### config.mk
export PLATFORM = asap7
export DESIGN_NAME = img_stream_loader_flat
export DESIGN_NICKNAME = d
export VERILOG_FILES = /design/src/rtl/img_stream_loader_pkg.sv /design/src/rtl/img_stream_loader_if.sv /design/src/rtl/img_stream_loader_down_counter.sv /design/src/rtl/img_stream_loader.sv /design/src/flat_wrapper.sv
export SDC_FILE = /design/constraint.sdc
export NUM_CORES = 1
export LEC_CHECK = 0
export BUFFER_PORTS_ARGS = -buffer_cell BUFx2_ASAP7_75t_R
export CAP_MARGIN = 40
export CORE_ASPECT_RATIO = 1.25
export CORE_MARGIN = 1.2
export CORE_UTILIZATION = 56
export CORNER = BC
export DETAILED_ROUTE_END_ITERATION = 7
export GPL_ROUTABILITY_DRIVEN = 0
export HOLD_SLACK_MARGIN = 12.0
export PLACE_DENSITY = 0.8
export SLEW_MARGIN = 10
export SYNTH_ARGS = -nofsm -noshare
export SYNTH_HDL_FRONTEND = slang
export SYNTH_SLANG_ARGS = --single-unit
### constraint.sdc
# times in ps, capacitances in fF
create_clock -name clk -period 220 [get_ports clk]
set_input_delay 0 -clock clk [delete_from_list [all_inputs] [get_ports clk]]
set_output_delay 0 -clock clk [all_outputs]
set_load 1 [all_outputs]
### src/rtl/img_stream_loader_pkg.sv
// ---------------------------------------------------------------------------
// img_loader_pkg
// Shared types and defaults for the image stream loader.
//   - loader_state_e : FSM states of the loader
//   - DEF_*          : default parameter values
//   - addr_w_of()    : address width needed to index a frame of `size` pixels
// ---------------------------------------------------------------------------
package img_loader_pkg;

  function automatic int addr_w_of(input int size);
    // A one-pixel frame still needs a 1-bit address bus.
    return (size > 1) ? $clog2(size) : 1;
  endfunction

  localparam int DEF_WIDTH         = 32;
  localparam int DEF_SIZE          = 1024;
  localparam int DEF_ADDR_W        = addr_w_of(DEF_SIZE);
  localparam int DEF_KERNEL_CYCLES = 40000;

  typedef enum logic [2:0] {
    IDLE,
    LOAD,
    START,
    KICK,
    RUN,
    DONE
  } loader_state_e;

endpackage

### src/rtl/img_stream_loader_if.sv
// ---------------------------------------------------------------------------
// img_stream_loader_if
// Bundles the pixel stream, the image-memory write port and the kernel
// control/status strobes of the loader.
//   slave  : the loader side (sinks the stream, drives memory and status)
//   master : the environment side (sources the stream, observes the rest)
// ---------------------------------------------------------------------------
interface img_stream_loader_if #(
  parameter int WIDTH  = 32,
  parameter int ADDR_W = 10
);
  logic              in_valid;
  logic [WIDTH-1:0]  in_data;
  logic              in_last;
  logic              in_ready;
  logic              img_p0_addr_en;
  logic [ADDR_W-1:0] img_p0_addr_data;
  logic              img_p0_wr_en;
  logic [WIDTH-1:0]  img_p0_wr_data;
  logic              t;
  logic              busy;
  logic              frame_done;
  logic              frame_err;

  modport slave (
    input  in_valid, in_data, in_last,
    output in_ready, img_p0_addr_en, img_p0_addr_data, img_p0_wr_en,
           img_p0_wr_data, t, busy, frame_done, frame_err
  );

  modport master (
    output in_valid, in_data, in_last,
    input  in_ready, img_p0_addr_en, img_p0_addr_data, img_p0_wr_en,
           img_p0_wr_data, t, busy, frame_done, frame_err
  );
endinterface

### src/rtl/img_stream_loader_down_counter.sv
// ---------------------------------------------------------------------------
// loader_down_counter
// Loadable down-counter with a zero flag; times the kernel run.
//   clk, rst    : clock, asynchronous active-high reset (count -> 0)
//   i_load      : load i_load_val (has priority over i_dec)
//   i_load_val  : value to load
//   i_dec       : decrement by one; saturates at zero
//   o_zero      : count is zero
// ---------------------------------------------------------------------------
module loader_down_counter #(
  parameter int W = 8
) (
  input  logic         clk,
  input  logic         rst,
  input  logic         i_load,
  input  logic [W-1:0] i_load_val,
  input  logic         i_dec,
  output logic         o_zero
);
  logic [W-1:0] r_count;

  always_ff @(posedge clk or posedge rst) begin
    if (rst) begin
      r_count <= '0;
    end else if (i_load) begin
      r_count <= i_load_val;
    end else if (i_dec && (r_count != '0)) begin
      r_count <= r_count - W'(1);
    end
  end

  assign o_zero = (r_count == '0);
endmodule

### src/rtl/img_stream_loader.sv
// ---------------------------------------------------------------------------
// img_stream_loader
// Loads one image frame from a valid/ready pixel stream into image memory,
// pulses the kernel start strobe once the last write has been presented,
// waits KERNEL_CYCLES and then reports frame completion.
//   clk, rst  : clock, asynchronous active-high reset
//   bus       : slave side of img_stream_loader_if
//               stream  in_valid/in_data/in_last -> in_ready
//               memory  img_p0_addr_en/addr_data/wr_en/wr_data
//               status  t (kernel start), busy, frame_done, frame_err
// ---------------------------------------------------------------------------
module img_stream_loader
  import img_loader_pkg::*;
#(
  parameter int WIDTH         = DEF_WIDTH,
  parameter int SIZE          = DEF_SIZE,
  parameter int ADDR_W        = addr_w_of(SIZE),
  parameter int KERNEL_CYCLES = DEF_KERNEL_CYCLES
) (
  input logic                clk,
  input logic                rst,
  img_stream_loader_if.slave bus
);
  localparam int PCW   = ADDR_W + 1;
  localparam int CNT_W = $clog2(KERNEL_CYCLES) + 1;

  localparam logic [PCW-1:0]   LAST_IDX = PCW'(SIZE - 1);
  localparam logic [PCW-1:0]   PIX_ONE  = PCW'(1);
  localparam logic [CNT_W-1:0] RUN_LOAD = CNT_W'(KERNEL_CYCLES - 1);

  loader_state_e     r_state, w_state_next;
  logic [PCW-1:0]    r_pix_cnt, w_pix_cnt_next;
  logic              r_frame_err, w_err_next;
  logic              r_wr_en;
  logic [ADDR_W-1:0] r_addr;
  logic [WIDTH-1:0]  r_wr_data;
  logic              w_in_ready;
  logic              w_accept;
  logic              w_cnt_load;
  logic              w_cnt_dec;
  logic              w_cnt_zero;

  // in_ready is a decode of the state register, so it is stable for the
  // whole cycle and changes only on a clock edge.
  assign w_in_ready = (r_state == IDLE) || (r_state == LOAD);
  assign w_accept   = bus.in_valid && w_in_ready;

  always_ff @(posedge clk or posedge rst) begin
    if (rst) begin
      r_state     <= IDLE;
      r_pix_cnt   <= '0;
      r_frame_err <= 1'b0;
      r_wr_en     <= 1'b0;
      r_addr      <= '0;
      r_wr_data   <= '0;
    end else begin
      r_state     <= w_state_next;
      r_pix_cnt   <= w_pix_cnt_next;
      r_frame_err <= w_err_next;
      r_wr_en     <= w_accept;
      // Address/data hold their last value when nothing is accepted.
      if (w_accept) begin
        r_addr    <= r_pix_cnt[ADDR_W-1:0];
        r_wr_data <= bus.in_data;
      end
    end
  end

  always_comb begin
    w_state_next   = r_state;
    w_pix_cnt_next = r_pix_cnt;
    w_err_next     = 1'b0;
    w_cnt_load     = 1'b0;
    w_cnt_dec      = 1'b0;
    case (r_state)
      // IDLE always holds a zero count, so it shares LOAD's accept logic;
      // this also covers a one-pixel frame finishing straight from IDLE.
      IDLE, LOAD: begin
        if (w_accept) begin
          if (r_pix_cnt == LAST_IDX) begin
            w_state_next   = START;
            w_pix_cnt_next = '0;
            w_err_next     = !bus.in_last;   // missing last: keep going
          end else if (bus.in_last) begin
            w_state_next   = IDLE;           // early last: drop the frame
            w_pix_cnt_next = '0;
            w_err_next     = 1'b1;
          end else begin
            w_state_next   = LOAD;
            w_pix_cnt_next = r_pix_cnt + PIX_ONE;
          end
        end
      end
      START: w_state_next = KICK;
      KICK: begin
        w_cnt_load   = 1'b1;
        w_state_next = RUN;
      end
      RUN: begin
        if (w_cnt_zero) begin
          w_state_next = DONE;
        end else begin
          w_cnt_dec = 1'b1;
        end
      end
      DONE:    w_state_next = IDLE;
      default: w_state_next = IDLE;
    endcase
  end

  loader_down_counter #(
    .W (CNT_W)
  ) u_run_cnt (
    .clk        (clk),
    .rst        (rst),
    .i_load     (w_cnt_load),
    .i_load_val (RUN_LOAD),
    .i_dec      (w_cnt_dec),
    .o_zero     (w_cnt_zero)
  );

  assign bus.in_ready         = w_in_ready;
  assign bus.img_p0_addr_en   = r_wr_en;
  assign bus.img_p0_addr_data = r_addr;
  assign bus.img_p0_wr_en     = r_wr_en;
  assign bus.img_p0_wr_data   = r_wr_data;
  assign bus.t                = (r_state == KICK);
  assign bus.busy             = (r_state != IDLE);
  assign bus.frame_done       = (r_state == DONE);
  assign bus.frame_err        = r_frame_err;
endmodule

### src/flat_wrapper.sv
// flat-port wrapper written by rule: the top's interface ports become plain ports
module img_stream_loader_flat import img_loader_pkg::*;
#(
  parameter int WIDTH         = DEF_WIDTH,
  parameter int SIZE          = DEF_SIZE,
  parameter int ADDR_W        = addr_w_of(SIZE),
  parameter int KERNEL_CYCLES = DEF_KERNEL_CYCLES
)
  (clk, rst, bus_in_valid, bus_in_data, bus_in_last, bus_in_ready, bus_img_p0_addr_en, bus_img_p0_addr_data, bus_img_p0_wr_en, bus_img_p0_wr_data, bus_t, bus_busy, bus_frame_done, bus_frame_err);
  img_stream_loader_if #(.WIDTH(WIDTH), .ADDR_W(ADDR_W)) bus_i ();
  input logic clk;
  input logic rst;
  input wire logic [$bits(bus_i.in_valid)-1:0] bus_in_valid;
  input wire logic [$bits(bus_i.in_data)-1:0] bus_in_data;
  input wire logic [$bits(bus_i.in_last)-1:0] bus_in_last;
  output wire logic [$bits(bus_i.in_ready)-1:0] bus_in_ready;
  output wire logic [$bits(bus_i.img_p0_addr_en)-1:0] bus_img_p0_addr_en;
  output wire logic [$bits(bus_i.img_p0_addr_data)-1:0] bus_img_p0_addr_data;
  output wire logic [$bits(bus_i.img_p0_wr_en)-1:0] bus_img_p0_wr_en;
  output wire logic [$bits(bus_i.img_p0_wr_data)-1:0] bus_img_p0_wr_data;
  output wire logic [$bits(bus_i.t)-1:0] bus_t;
  output wire logic [$bits(bus_i.busy)-1:0] bus_busy;
  output wire logic [$bits(bus_i.frame_done)-1:0] bus_frame_done;
  output wire logic [$bits(bus_i.frame_err)-1:0] bus_frame_err;
  assign bus_i.in_valid = bus_in_valid;
  assign bus_i.in_data = bus_in_data;
  assign bus_i.in_last = bus_in_last;
  assign bus_in_ready = bus_i.in_ready;
  assign bus_img_p0_addr_en = bus_i.img_p0_addr_en;
  assign bus_img_p0_addr_data = bus_i.img_p0_addr_data;
  assign bus_img_p0_wr_en = bus_i.img_p0_wr_en;
  assign bus_img_p0_wr_data = bus_i.img_p0_wr_data;
  assign bus_t = bus_i.t;
  assign bus_busy = bus_i.busy;
  assign bus_frame_done = bus_i.frame_done;
  assign bus_frame_err = bus_i.frame_err;
  img_stream_loader #(.WIDTH(WIDTH), .SIZE(SIZE), .ADDR_W(ADDR_W), .KERNEL_CYCLES(KERNEL_CYCLES)) u_core (.clk(clk), .rst(rst), .bus(bus_i));
endmodule
# Word level (Yosys, flattened, before mapping)
# Cells that the tools add are included.
dict set report totals {
  regBits 75
  inputBits 36
  output_inout_bits 49
  wordCells 45
}
dict set report op_classes {
  addsub 2
  eq_ne 8
  muxes 16
  n_reduce_logical 12
}
# operator count
set op_table {}
lappend op_table {{2-to-1 mux 17 bit} 2}
lappend op_table {{2-to-1 mux 11 bit} 2}
lappend op_table {{zero test 17 bit} 1}
lappend op_table {{nonzero test 17 bit} 1}
lappend op_table {{subtractor 17 x 1 -> 17 bit (second input constant)} 1}
lappend op_table {{case mux 3 bit (4 select lines)} 1}
lappend op_table {{adder 11 x 1 -> 11 bit (second input constant)} 1}
lappend op_table {{== test 11 x 10 -> 1 bit (second input constant)} 1}
lappend op_table {{2-to-1 mux 3 bit} 3}
lappend op_table {{2-to-1 mux 1 bit} 8}
lappend op_table {{== test 3 x 2 -> 1 bit (second input constant)} 2}
lappend op_table {{== test 3 bit (second input constant)} 2}
lappend op_table {{AND reduction 2 bit} 2}
lappend op_table {{== test 3 x 1 -> 1 bit (second input constant)} 1}
lappend op_table {{zero test 3 bit} 1}
lappend op_table {{nonzero test 3 bit} 1}
lappend op_table {{logical AND 1 bit} 2}
lappend op_table {{!= test 2 x 1 -> 1 bit (second input constant)} 1}
lappend op_table {{!= test 2 bit (second input constant)} 1}
lappend op_table {{nonzero test 2 bit} 1}
lappend op_table {{OR reduction 2 bit} 1}
lappend op_table {{zero test 1 bit} 1}
lappend op_table {{logical OR 1 bit} 1}

# Depth between registers and ports, before layout
# Gate-level depths: netlist (run 1).
dict set report depth {
  word_depth 6
  ltp_mapped 7
  depth_no_buf 6
}

# Modules after synthesis
# Synthesis (run 1) repeated with hierarchy kept, for this count alone.
dict set report unflattened {
  cells_unflattened 422
  hier_area_um2 60.580
}
# module n_inst cells_each area_each_um2 seq_area_each_um2
set by_module_without_submodules {}
lappend by_module_without_submodules {img_stream_loader 1 286 41.159 21.987}
lappend by_module_without_submodules {loader_down_counter 1 136 19.421 6.444}

# Worst setup path after synthesis (run 1)
# No wires, ideal clock.
dict set report synth_timing {
  path_kind {reg-to-reg}
  startpoint {register u_core.r_pix_cnt[1]}
  endpoint {register u_core.r_frame_err, in the netlist u_core.bus.frame_err}
  setup_ps 14.6
  t_arrival_ps 200.9
  t_required_ps 205.4
  setup_slack_ps 4.6
  path_stages_with_launch 7
  n_path_buf 1
  period_less_slack_ps 215.4
  path_cell_list {DFFASRHQNx1 -> BUFx6f -> OR4x1 -> OR4x1 -> OR5x1 -> XNOR2x2 -> AND2x4}
}
dict set report synth_between {
  elab_chain_len 4
}
# item line
set synth_lines {}
lappend synth_lines {{start, declared} img_stream_loader.sv:32} ;# logic [PCW-1:0] r_pix_cnt, w_pix_cnt_next;
lappend synth_lines {{start signal, assigned} img_stream_loader.sv:58} ;# r_pix_cnt <= w_pix_cnt_next;
lappend synth_lines {{== test 11 x 10 -> 1 bit} img_stream_loader.sv:80} ;# if (r_pix_cnt == LAST_IDX) begin
lappend synth_lines {{2-to-1 mux 1 bit} img_stream_loader.sv:80}
lappend synth_lines {{2-to-1 mux 1 bit} img_stream_loader.sv:79} ;# if (w_accept) begin
lappend synth_lines {{2-to-1 mux 1 bit} img_stream_loader.sv:75} ;# case (r_state)
lappend synth_lines {{net u_core.w_err_next} img_stream_loader.sv:33} ;# logic r_frame_err, w_err_next;
lappend synth_lines {{end signal, assigned} img_stream_loader.sv:59} ;# r_frame_err <= w_err_next;
lappend synth_lines {{end, declared} img_stream_loader.sv:33}
# The timed path passes the listed nets, and every way through them passes these cells.
# A chain may end at the register's enable or synchronous reset.

# Worst setup path after layout (run 1)
dict set report layout_timing {
  startpoint {register u_core.r_state[1]}
  endpoint {register u_core.r_wr_data[10], in the netlist u_core.bus.img_p0_wr_data[10]}
}
dict set report layout_between {
  elab_chain_len 3
  elab_cells_between_ends 4
  cone_classes {eq/ne: 1; reduce/logical: 3}
}
# item line
set layout_lines {}
lappend layout_lines {{start, declared} img_stream_loader.sv:31} ;# loader_state_e r_state, w_state_next;
lappend layout_lines {{start signal, assigned} img_stream_loader.sv:57} ;# r_state <= w_state_next;
lappend layout_lines {{== test 3 x 1 -> 1 bit or zero test 3 bit (tied branches)} img_stream_loader.sv:45} ;# assign w_in_ready = (r_state == IDLE) || (r_state == LOAD);
lappend layout_lines {{logical OR 1 bit *} img_stream_loader.sv:45}
lappend layout_lines {{logical AND 1 bit *} img_stream_loader.sv:46} ;# assign w_accept = bus.in_valid && w_in_ready;
lappend layout_lines {{end signal, assigned} img_stream_loader.sv:64} ;# r_wr_data <= bus.in_data;
lappend layout_lines {{end, declared} img_stream_loader.sv:36} ;# logic [WIDTH-1:0] r_wr_data;
# Every way passes the cells marked *; elsewhere a longest branch is shown, timed or not.

==> impl_metrics.sql, run 1 <==
INSERT INTO impl_metrics (metric_group, metric, value, unit) VALUES
('run_status', 'outcome', 'finished clean', ''),
('timing', 'final-setup-viol-count', '0', ''),
('power', 'cellPowerDensity', '15700', 'nW/um^2'),
('timing', 'fin_crit', '212', 'ps'),
('synth', 'synth.ff_latch_count', '75', ''),
('flow_run', 'drv_cap', '0', ''),
('timing', 'max_slew.worst_pin.slew', '106', 'ps'),
('synth', 'synth_top_cell_by_area', 'DFFASRHQNx1_ASAP7_75t_R', ''),
('timing', 'slew_headroom', '66.8', '%'),
('floorplan', 'initial_cell_density_of_the_core', '57.3', '%'),
('worst_setup_path', 'cp_data_arrival_time', '246', 'ps'),
('detailed_routing', 'avgRoutedWirePerCell', '1.82', 'um'),
('cts', 'clock_tree.htree_level_count', '3', ''),
('power', 'vdd_ir_drop_max', '5.70', 'mV'),
('synth', 'cell_area_synth', '53.8', 'um^2'),
('timing', 'finalHoldWorstSlack', '12.9', 'ps'),
('placed_design', 'place.port_buffers', '84', ''),
('finish', 'final_cell_mix', 'BUFx2_ASAP7_75t_R, DFFASRHQNx1_ASAP7_75t_R, TIEHIx1_ASAP7_75t_R, INVx1_ASAP7_75t_R, OA21x2_ASAP7_75t_R', ''),
('placed_design', 'post_dp_cell_area', '66.3', 'um^2'),
('cts', 'ctsLongestPathBuffers', '2', ''),
('timing', 'timing.final.crit_share', '96.6', '%'),
('detailed_routing', 'drtPass1Iterations', '4', ''),
('detailed_routing', 'vias', '4672', ''),
('detailed_routing', 'detail_route.iter0.violations', '105', ''),
('floorplan', 'dieArea', '149', 'um^2'),
('power', 'p_leak', '0.0417', 'uW'),
('finish', 'commonest_non_fill_non_tap_cell_in_the_layout', 'BUFx2_ASAP7_75t_R', ''),
('cts', 'worst_skew_pair.late_latency', '47', 'ps'),
('worst_setup_path', 'timing.critical_path.to_type', 'register', ''),
('worst_setup_path', 'startpoint_type', 'register', ''),
('power', 'intPower', '862', 'uW'),
('cts', 'cts-root-buf', 'BUFx4_ASAP7_75t_R', ''),
('finish', 'num_antenna_cells', '0', ''),
('synth', 'synth-warning-count', '1', ''),
('detailed_routing', 'ant_nets', '0', ''),
('worst_setup_path', 'worst-path-max-fanout', '31', ''),
('finish', 'layout-area-overhead-vs-synth', '46.6', '%'),
('power', 'netSwitchingPower', '376', 'uW'),
('detailed_routing', 'via_per_inst', '6.01', ''),
('synth', 'synth_cell_type_count', '30', ''),
('min_path', 'hp-class', 'in2reg', ''),
('cts', 'tritoncts', 'built', ''),
('finish', 'final_net_count', '729', ''),
('synth', 'async_flop_share', '100', '%'),
('synth', 'avgSynthCellArea', '0.144', 'um^2'),
('min_path', 'min_delay_path_depth', '6', ''),
('synth', 'number_of_instances_in_the_synthesized_netlist', '373', ''),
('finish', 'final_area', '78.9', 'um^2'),
('worst_setup_path', 'critical_path_required', '254', 'ps'),
('timing', 'setup_total_negative_slack', '0', 'ps'),
('power', 'combPwrFrac', '29.6', '%'),
('global_route', 'largest_net_degree_at_the_start_of_global_routing', '32', ''),
('power', 'share_clk_of_total_power', '32.5', '%'),
('worst_setup_path', 'worst_reg2reg_path_depth', '7', ''),
('cts', 'cts_resized', '0', ''),
('power', 'switching_share', '30.4', '%'),
('detailed_routing', 'drt_drc_violations_left', '0', ''),
('floorplan', 'boundaryPins', '85', ''),
('detailed_routing', 'wirelength', '1410', 'um'),
('timing', 'fin_ws', '7.56', 'ps'),
('cts', 'clk_pin_slew_worst_paths', '19', 'ps'),
('floorplan', 'rows', '40', ''),
('timing', 'setup_repair_after_global_routing_missed_its_margin', 'no', ''),
('timing', 'timing_hold_violations_final', '0', ''),
('timing', 'max_freq', '4.71', 'GHz'),
('finish', 'n_fill_cell', '360', ''),
('global_route', 'grt.total_usage', '11.5', '%'),
('floorplan', 'die_h', '13.4', 'um'),
('global_route', 'wire_length_of_the_first_global_routing_pass', '2190', 'um'),
('timing', 'max_slew_vio_count', '0', ''),
('synth', 'ys_top_cells_by_area', 'DFFASRHQNx1_ASAP7_75t_R, OA21x2_ASAP7_75t_R, OR2x2_ASAP7_75t_R', '');
-- cell usage after synthesis (2+ instances only) --
master	count
AOI21x1_ASAP7_75t_R	5
AO21x1_ASAP7_75t_R	19
AND5x1_ASAP7_75t_R	2
OR3x1_ASAP7_75t_R	9
OA211x2_ASAP7_75t_R	4
AND4x1_ASAP7_75t_R	5
DFFASRHQNx1_ASAP7_75t_R	75
BUFx6f_ASAP7_75t_R	2
BUFx3_ASAP7_75t_R	2
OA21x2_ASAP7_75t_R	60
INVx1_ASAP7_75t_R	67
BUFx2_ASAP7_75t_R	15
OR4x1_ASAP7_75t_R	3
XOR2x2_ASAP7_75t_R	2
NAND2x1_ASAP7_75t_R	23
NOR2x1_ASAP7_75t_R	6
AND2x2_ASAP7_75t_R	5
OR2x2_ASAP7_75t_R	36
OAI21x1_ASAP7_75t_R	9
AND3x1_ASAP7_75t_R	14
-- power by group through the flow --
stage / Combinational [uW] / Clock (uW) / Sequential, uW
detailed placement: 288 / 0 / 479
finish: 366 / 402 / 470
CTS: 350 / 398 / 469
global placement: 284 / 0 / 478
global route: 383 / 416 / 472
floorplan: 197 / 0 / 488
-- what timing repair did --
action,CTS,global route
hold endpoints to repair,79,16
setup endpoints to repair,0,3
setup buffers,0,2
hold buffers,127,16
-- kinds of logic after synthesis --
family	after synthesis	synth area share [%]
AO/OA/AOI/OAI	101	19.5
buffers and inverters	86	8.34
flip-flops	75	52.8
XOR/XNOR	3	0.894
AND/OR/NAND/NOR	107	18.4
other	1	0.0812
-- worst max-delay path, stage by stage (launching register included) --
cell                     delay, ps
DFFASRHQNx1_ASAP7_75t_R         54
AND2x2_ASAP7_75t_R              24
NAND2x1_ASAP7_75t_R             10
INVx1_ASAP7_75t_R               14
BUFx3_ASAP7_75t_R               37
OR2x2_ASAP7_75t_R               24
OA21x2_ASAP7_75t_R              16
BUFx2_ASAP7_75t_R               14
-- metrics by stage --
stage	util, %	total power, uW	std cells
2_1_floorplan	-	685	447
3_3_place_gp	70.6	763	617
3_5_place_dp	70.6	767	617
4_1_cts	82.6	1220	760
5_1_grt	84.1	1270	778
6_report	84.1	1240	778
-- path summary, 6_finish.rpt --
path	from	slack (ps)	endpoint
max	u_core.r_state[1]	8	u_core.bus.img_p0_wr_data[10]
min	bus_in_data[24]	13	u_core.bus.img_p0_wr_data[24]
max reg2reg	u_core.r_state[1]	8	u_core.bus.img_p0_wr_data[10]
min reg2reg	u_core.r_pix_cnt[10]	43	u_core.r_pix_cnt[10]
max in group asynchronous	rst	151	u_core.r_pix_cnt[0]
min in group asynchronous	rst	22	u_core.bus.img_p0_wr_data[5]
-- per-layer routing --
metal  share of wire [%]  vias up  routed length [um]  track usage, %
M7                     0        -                   0               0
M6                     0        0                   0               0
M5                   5.4        0                  76            4.19
M4                   8.6       74                 122            2.45
M3                    58      338                 814            26.4
M2                    28     2498                 400            22.4
M1                     -     1762                   -               -
-- sequential cells by signal, indices dropped and copies added, names as in the netlist --
register                     flops
u_core.bus.frame_err             1
u_core.bus.img_p0_addr_data     10
u_core.bus.img_p0_addr_en        1
u_core.bus.img_p0_wr_data       32
u_core.r_pix_cnt                11
u_core.r_state                   3
u_core.u_run_cnt.r_count        17
-- area by class of cell --
cell class | instances | area (um^2) | share of cell area, %
sequential | 75 | 28.4 | 36.0
multi-input combinational | 211 | 20.9 | 26.5
timing repair buffer | 254 | 19.0 | 24.1
tie | 75 | 3.28 | 4.16
inverter | 67 | 2.95 | 3.73
tap | 80 | 2.33 | 2.96
clock buffer | 14 | 1.85 | 2.35
clock inverter | 2 | 0.175 | 0.222
No activity file was read; power rests on OpenSTA's default activity.
==> inputs of run 2 (changes only) <==
--- a/config.mk
+++ b/config.mk
@@ -9,12 +9,13 @@
 export CAP_MARGIN = 40
 export CORE_ASPECT_RATIO = 1.25
 export CORE_MARGIN = 1.2
-export CORE_UTILIZATION = 56
+export CORE_UTILIZATION = 57
 export CORNER = BC
+export CTS_BUF_LIST = BUFx4_ASAP7_75t_R BUFx8_ASAP7_75t_R
 export DETAILED_ROUTE_END_ITERATION = 7
 export GPL_ROUTABILITY_DRIVEN = 0
 export HOLD_SLACK_MARGIN = 12.0
-export PLACE_DENSITY = 0.8
+export PLACE_DENSITY = 0.81
 export SLEW_MARGIN = 10
 export SYNTH_ARGS = -nofsm -noshare
 export SYNTH_HDL_FRONTEND = slang
==> run 2 against run 1 <==
  * Critical endpoint is now u_core.u_run_cnt.r_count[8]
  * Die area is 1.4% lower
  * Highest routed layer unchanged
  * Setup slack worse by 0.96 ps
  * Largest power group unchanged
  * Sequential share of layout area up 0.28 points
  * Cell count fell by 1.2%
==> impl_metrics.sql, run 2 (synthesis gave the netlist of run 1 again) <==
INSERT INTO impl_metrics (metric_group, metric, value, unit) VALUES
('worst_setup_path', 'timing.critical_path.to_type', 'register', ''),
('power', 'cellPowerDensity', '15300', 'nW/um^2'),
('timing', 'finalHoldWorstSlack', '14.4', 'ps'),
('finish', 'commonest_non_fill_non_tap_cell_in_the_layout', 'BUFx2_ASAP7_75t_R', ''),
('finish', 'final_area', '78.3', 'um^2'),
('timing', 'fin_crit', '213', 'ps'),
('floorplan', 'die_h', '13.3', 'um'),
('detailed_routing', 'wirelength', '1470', 'um'),
('worst_setup_path', 'timing.critical_path.mode_cell', 'AO21x1_ASAP7_75t_R', ''),
('placed_design', 'dpl.hpwl', '771', 'um'),
('detailed_routing', 'wl_m3', '827', 'um'),
('power', 'totalPowerFinal', '1190', 'uW'),
('detailed_routing', 'avgRoutedWirePerCell', '1.91', 'um'),
('power', 'vdd_ir_drop_max', '4.54', 'mV'),
('cts', 'clk_pin_slew_worst_paths', '17', 'ps'),
('timing', 'fin_skew', '2.99', 'ps'),
('global_route', 'grt.total_usage', '11.7', '%'),
('cts', 'cts-root-buf', 'BUFx4_ASAP7_75t_R', ''),
('timing', 'timing.final.crit_share', '97.0', '%'),
('global_route', 'grt_pass1_vias', '4596', ''),
('placed_design', 'place.port_buffers', '84', ''),
('detailed_routing', 'via_per_inst', '6.25', ''),
('detailed_routing', 'detailroute.wirelength.m4', '133', 'um'),
('global_route', 'grt_overflow', '0', ''),
('finish', 'num_antenna_cells', '0', ''),
('power', 'p_leak', '0.0409', 'uW'),
('worst_setup_path', 'startpoint_type', 'register', ''),
('min_path', 'hp-class', 'in2reg', ''),
('detailed_routing', 'drt_drc_violations_left', '0', ''),
('detailed_routing', 'ant_nets', '0', ''),
('finish', 'layout-drive-gt1-share', '54.4', '%'),
('floorplan', 'fp.dieW', '11.1', 'um'),
('worst_setup_path', 'worstPathCellList', 'AND5x2 -> AND4x1 -> OA21x2 -> AO21x1 -> AO21x1', ''),
('cts', 'ctsLongestPathBuffers', '2', ''),
('timing', 'timing_hold_violations_final', '0', ''),
('timing', 'final-setup-viol-count', '0', ''),
('cts', 'clock-sinks', '75', ''),
('detailed_routing', 'm2Wirelength', '411', 'um'),
('cts', 'worst_skew_pair.late_latency', '47', 'ps'),
('detailed_routing', 'detail_route.iter0.violations', '114', ''),
('cts', 'tritoncts', 'built', ''),
('run_status', 'outcome', 'finished clean', ''),
('timing', 'max_slew_vio_count', '0', ''),
('global_route', 'largest_net_degree_at_the_start_of_global_routing', '46', ''),
('worst_setup_path', 'critical_path_required', '253', 'ps'),
('cts', 'clock_tree.htree_level_count', '3', ''),
('detailed_routing', 'drtPass1Iterations', '4', ''),
('finish', 'largest_register_ff_count', '32', ''),
('floorplan', 'dieArea', '147', 'um^2'),
('detailed_routing', 'vias', '4808', ''),
('worst_setup_path', 'worstSetupPathType', 'reg2reg', ''),
('worst_setup_path', 'worst-path-max-fanout', '14', ''),
('floorplan', 'initial_cell_density_of_the_core', '59.2', '%'),
('worst_setup_path', 'slowest_cell_on_crit_path', 'DFFASRHQNx1_ASAP7_75t_R', ''),
('cts', 'num_cts_buffers', '9', ''),
('timing', 'setup_repair_after_global_routing_missed_its_margin', 'no', ''),
('finish', 'layout-area-overhead-vs-synth', '45.4', '%'),
('timing', 'max_freq', '4.69', 'GHz'),
('finish', 'final_net_count', '723', ''),
('floorplan', 'boundaryPins', '85', ''),
('timing', 'max_slew.worst_pin.slew', '78.3', 'ps'),
('worst_setup_path', 'cp_data_arrival_time', '246', 'ps'),
('floorplan', 'rows', '39', ''),
('timing', 'setup_total_negative_slack', '0', 'ps'),
('worst_setup_path', 'critPathMaxStageDelay', '52', 'ps'),
('finish', 'final_cell_mix', 'BUFx2_ASAP7_75t_R, DFFASRHQNx1_ASAP7_75t_R, TIEHIx1_ASAP7_75t_R, INVx1_ASAP7_75t_R, OA21x2_ASAP7_75t_R', ''),
('floorplan', 'core', '91.0', 'um^2'),
('timing', 'slew_headroom', '75.5', '%'),
('global_route', 'wire_length_of_the_first_global_routing_pass', '2200', 'um'),
('flow_run', 'drv_cap', '0', ''),
('placed_design', 'post_dp_cell_area', '66.3', 'um^2');
run 2: changes by cell type in the layout (fill, tap and decap cells not counted), sizes merged:
| cell | change |
|---|---|
| BUF | -7 |
run 2: final timing paths:
| check | to | from | depth (start not counted) | slack, ps |
|---|---|---|---|---|
| worst max-delay path | u_core.u_run_cnt.r_count[8] | u_core.u_run_cnt.r_count[4] | 5 | 7 |
| worst min-delay path | u_core.bus.img_p0_wr_data[15] | bus_in_data[15] | 6 | 14 |
| worst max register to register | u_core.u_run_cnt.r_count[8] | u_core.u_run_cnt.r_count[4] | 5 | 7 |
| worst min register to register | u_core.r_pix_cnt[10] | u_core.r_pix_cnt[10] | 1 | 44 |
| max in group asynchronous | u_core.bus.img_p0_addr_data[1] | rst | 7 | 170 |
| min in group asynchronous | u_core.bus.img_p0_wr_data[0] | rst | 7 | 22 |
run 2: cell type report:
cell class | count | area (um^2)
Clock buffer | 13 | 1.55
Clock inverter | 2 | 0.117
Tap cell | 78 | 2.27
Inverter | 67 | 2.96
Tie cell | 75 | 3.28
Sequential cell | 75 | 28.4
Timing Repair Buffer | 248 | 18.8
Multi-Input combinational cell | 211 | 20.9
Fill cell | 332 | 12.7
run 2: metrics by stage:
stage | setup slack (ps) | cells | util (%)
floorplan | 4.56 | 447 | -
global placement | 15.6 | 613 | 72.9
detailed placement | 11.2 | 613 | 72.9
CTS | 5.36 | 754 | 84.8
global route | 3.22 | 769 | 86.1
finish | 6.60 | 769 | 86.1
run 2: where the power goes:
part	switching [uW]	leakage [uW]	internal, uW
Clock	176	0.00128	172
Combinational	173	0.0312	202
Sequential	24.7	0.00846	447
run 2: timing repair:
item,4_1_cts,5_1_grt
endpoints found under the setup margin,0,27
hold buffers,126,15
hold endpoints to repair,117,15
setup buffers,0,0
resized for setup,0,2
run 2: per-layer routing:
layer	track usage (%)	part of all wire, %
M4	2.81	9.1
M3	26.8	56
M6	0	0
M2	21.8	28
M5	5.31	6.6
M7	0	0
run 2: worst max-delay path: cells and delay by family (launching register included):
kind            cells  cell delay (ps)
flops               1               52
compound gates      3               70
simple gates        2               75
==> inputs of run 3 (changes only) <==
--- a/config.mk
+++ b/config.mk
@@ -7,7 +7,6 @@
 export LEC_CHECK = 0
 export BUFFER_PORTS_ARGS = -buffer_cell BUFx2_ASAP7_75t_R
 export CAP_MARGIN = 40
-export CORE_ASPECT_RATIO = 1.25
 export CORE_MARGIN = 1.2
 export CORE_UTILIZATION = 57
 export CORNER = BC
@@ -16,6 +15,7 @@
 export GPL_ROUTABILITY_DRIVEN = 0
 export HOLD_SLACK_MARGIN = 12.0
 export PLACE_DENSITY = 0.81
+export REMOVE_ABC_BUFFERS = 1
 export SLEW_MARGIN = 10
 export SYNTH_ARGS = -nofsm -noshare
 export SYNTH_HDL_FRONTEND = slang
==> run 3 against run 2 <==
  * Combinational power about the same
  * Die area decreased by 0.20%
  * Core utilization decreased by 0.20 points
  * Setup slack improved by 1.1 ps
  * Cell count unchanged
  * Sequential power about the same
  * Routed wire length increased by 6.3%
  * Clock skew increased by 0.77 ps
  * Clock-buffer cell count decreased by 1
  * First-iteration DRC count increased by 14%
  * Total power increased by 0.98%
  * Fmax increased by 0.53%
  * Critical path type unchanged
  * Critical endpoint is now u_core.bus.frame_err
  * Largest cell class unchanged
  * Largest power group unchanged
  * Highest routed layer unchanged
==> impl_metrics.sql, run 3 (synthesis gave the netlist of run 1 again) <==
INSERT INTO impl_metrics (metric_group, metric, value, unit) VALUES
('timing', 'max_slew.worst_pin.slew', '103', 'ps'),
('timing', 'setup_repair_after_global_routing_missed_its_margin', 'no', ''),
('power', 'totalPowerFinal', '1210', 'uW'),
('placed_design', 'dpl.hpwl', '743', 'um'),
('timing', 'fin_ws', '7.72', 'ps'),
('worst_setup_path', 'critical_path_required', '253', 'ps'),
('worst_setup_path', 'worst_path_dominant_cell_family', 'simple AND/OR/NAND/NOR gates', ''),
('timing', 'fin_skew', '3.76', 'ps'),
('cts', 'tritoncts', 'built', ''),
('global_route', 'wire_length_of_the_first_global_routing_pass', '2210', 'um'),
('worst_setup_path', 'startpoint_type', 'register', ''),
('worst_setup_path', 'timing.critical_path.to_type', 'register', ''),
('floorplan', 'core', '91.3', 'um^2'),
('timing', 'finalHoldWorstSlack', '13.0', 'ps'),
('cts', 'cts-root-buf', 'BUFx4_ASAP7_75t_R', ''),
('worst_setup_path', 'worst_reg2reg_path_depth', '5', ''),
('placed_design', 'dpl.cell_count', '605', ''),
('finish', 'largest_register_ff_count', '32', ''),
('timing', 'max_freq', '4.71', 'GHz'),
('detailed_routing', 'via_per_inst', '6.43', ''),
('power', 'vdd_ir_drop_max', '5.47', 'mV'),
('finish', 'final_cell_mix', 'BUFx2_ASAP7_75t_R, DFFASRHQNx1_ASAP7_75t_R, TIEHIx1_ASAP7_75t_R, INVx1_ASAP7_75t_R, OA21x2_ASAP7_75t_R', ''),
('timing', 'final-setup-viol-count', '0', ''),
('floorplan', 'rows', '35', ''),
('floorplan', 'boundaryPins', '85', ''),
('finish', 'final_net_count', '730', ''),
('detailed_routing', 'drt_drc_violations_left', '0', ''),
('finish', 'finish.cell_count_without_fillers', '769', ''),
('worst_setup_path', 'worstSetupPathType', 'reg2reg', ''),
('timing', 'max_slew_vio_count', '0', ''),
('floorplan', 'initial_cell_density_of_the_core', '58.9', '%'),
('power', 'p_leak', '0.0413', 'uW'),
('detailed_routing', 'drtPass1Iterations', '4', ''),
('worst_setup_path', 'cp_data_arrival_time', '246', 'ps'),
('cts', 'clock_tree.htree_level_count', '3', ''),
('min_path', 'hold_path_startpoint', 'bus_in_data[1]', ''),
('power', 'cellPowerDensity', '15400', 'nW/um^2'),
('placed_design', 'dp_slack', '19.1', 'ps'),
('finish', 'finalCoreUtilization', '85.9', '%'),
('flow_run', 'drv_cap', '0', ''),
('detailed_routing', 'vias', '4948', ''),
('min_path', 'min_delay_path_depth', '6', ''),
('cts', 'clk_pin_slew_worst_paths', '21', 'ps'),
('worst_setup_path', 'regToRegEndpoint', 'u_core.bus.frame_err', ''),
('global_route', 'grt.total_usage', '11.5', '%'),
('worst_setup_path', 'reg_to_reg_slack_setup', '8', 'ps'),
('finish', 'num_antenna_cells', '0', ''),
('cts', 'clock-sinks', '75', ''),
('floorplan', 'die_h', '12.1', 'um'),
('detailed_routing', 'wirelength', '1560', 'um'),
('finish', 'layout-area-overhead-vs-synth', '45.7', '%'),
('detailed_routing', 'ant_nets', '0', ''),
('placed_design', 'place.port_buffers', '84', ''),
('global_route', 'largest_net_degree_at_the_start_of_global_routing', '51', ''),
('worst_setup_path', 'worstReg2RegStart', 'u_core.r_pix_cnt[2]', ''),
('finish', 'commonest_non_fill_non_tap_cell_in_the_layout', 'BUFx2_ASAP7_75t_R', ''),
('worst_setup_path', 'worst-path-buf-inv', '0', ''),
('floorplan', 'fp.dieW', '12.1', 'um'),
('timing', 'fin_crit', '212', 'ps'),
('min_path', 'timing.hold.worst_endpoint', 'u_core.bus.img_p0_wr_data[1]', ''),
('cts', 'num_cts_buffers', '9', ''),
('run_status', 'outcome', 'finished clean', ''),
('global_route', 'grt_pass1_vias', '4471', ''),
('detailed_routing', 'avgRoutedWirePerCell', '2.03', 'um'),
('worst_setup_path', 'critPathMaxStageDelay', '47', 'ps'),
('cts', 'worst_skew_pair.late_latency', '48', 'ps'),
('worst_setup_path', 'worst-path-max-fanout', '5', ''),
('finish', 'n_fill_cell', '324', ''),
('worst_setup_path', 'worstPathCellList', 'OR4x1 -> OR4x1 -> OR5x1 -> XNOR2x2 -> AND2x4', ''),
('min_path', 'hp-class', 'in2reg', ''),
('worst_setup_path', 'slowest_cell_on_crit_path', 'DFFASRHQNx1_ASAP7_75t_R', ''),
('global_route', 'grt_overflow', '0', ''),
('finish', 'layout-drive-gt1-share', '54.6', '%'),
('timing', 'timing.final.crit_share', '96.5', '%'),
('detailed_routing', 'detail_route.iter0.violations', '130', ''),
('cts', 'ctsLongestPathBuffers', '2', ''),
('timing', 'timing_hold_violations_final', '0', ''),
('worst_setup_path', 'timing.critical_path.mode_cell', 'OR4x1_ASAP7_75t_R', ''),
('timing', 'slew_headroom', '67.8', '%'),
('floorplan', 'dieArea', '147', 'um^2');
## run 3: cell types whose count changed in the layout (fill, tap and decap cells not counted), sizes merged
cell,delta
BUF,+6
INV,+2
## run 3: worst max-delay path by stage
stage                                   start                       endpoint  slack, ps  cells past startpoint
after floorplan             u_core.r_state[1]            u_core.r_pix_cnt[1]       -179                      6
after global placement    u_core.r_pix_cnt[3]           u_core.bus.frame_err         21                      5
after detailed placement  u_core.r_pix_cnt[3]           u_core.bus.frame_err         19                      5
after CTS                   u_core.r_state[1]  u_core.bus.img_p0_wr_data[25]         11                      7
after global routing        u_core.r_state[1]   u_core.bus.img_p0_wr_data[0]          5                      7
final                     u_core.r_pix_cnt[2]           u_core.bus.frame_err          8                      5
## run 3: repair_timing
action,4_1_cts,5_1_grt
hold buffers,125,22
endpoints found under the setup margin,0,31
hold endpoints to repair,73,22
setup buffers,0,1
resized for setup,0,2
## run 3: final cells by class
class | count | area, um^2 | share of cell area [%]
tie | 75 | 3.28 | 4.18
multi-input combinational | 211 | 20.9 | 26.6
timing repair buffer | 255 | 19.1 | 24.4
sequential | 75 | 28.4 | 36.2
tap | 70 | 2.04 | 2.60
clock inverter | 4 | 0.379 | 0.483
clock buffer | 12 | 1.37 | 1.75
inverter | 67 | 2.95 | 3.75
## run 3: power by group
part | internal, uW | total [uW] | switching (uW)
registers | 446 | 473 | 27.1
logic | 199 | 372 | 173
clock network | 162 | 361 | 199
## run 3: worst min-delay path, stage by stage
cell and delay (ps):
BUFx2_ASAP7_75t_R 10, BUFx2_ASAP7_75t_R 12, BUFx2_ASAP7_75t_R 12, BUFx2_ASAP7_75t_R 12
OA21x2_ASAP7_75t_R 15, BUFx2_ASAP7_75t_R 13
## run 3: metal layers
layer  track usage, %  up-vias  wire length (um)  part of all wire (%)
M7                  0        -                 0                     0
M4               3.25       56               200                    13
M5               2.77        0                50                   3.2
M2               24.9     2634               484                    31
M6                  0        0                 0                     0
M3               24.9      494               825                    53
M1                  -     1764                 -                     -
## run 3: through the flow
step | setup TNS (ps) | area [um^2]
2_1_floorplan | -7879 | 55.5
3_3_place_gp | 0 | 65.8
3_5_place_dp | 0 | 65.8
4_1_cts | 0 | 76.7
5_1_grt | 0 | 78.4
6_report | 0 | 78.4
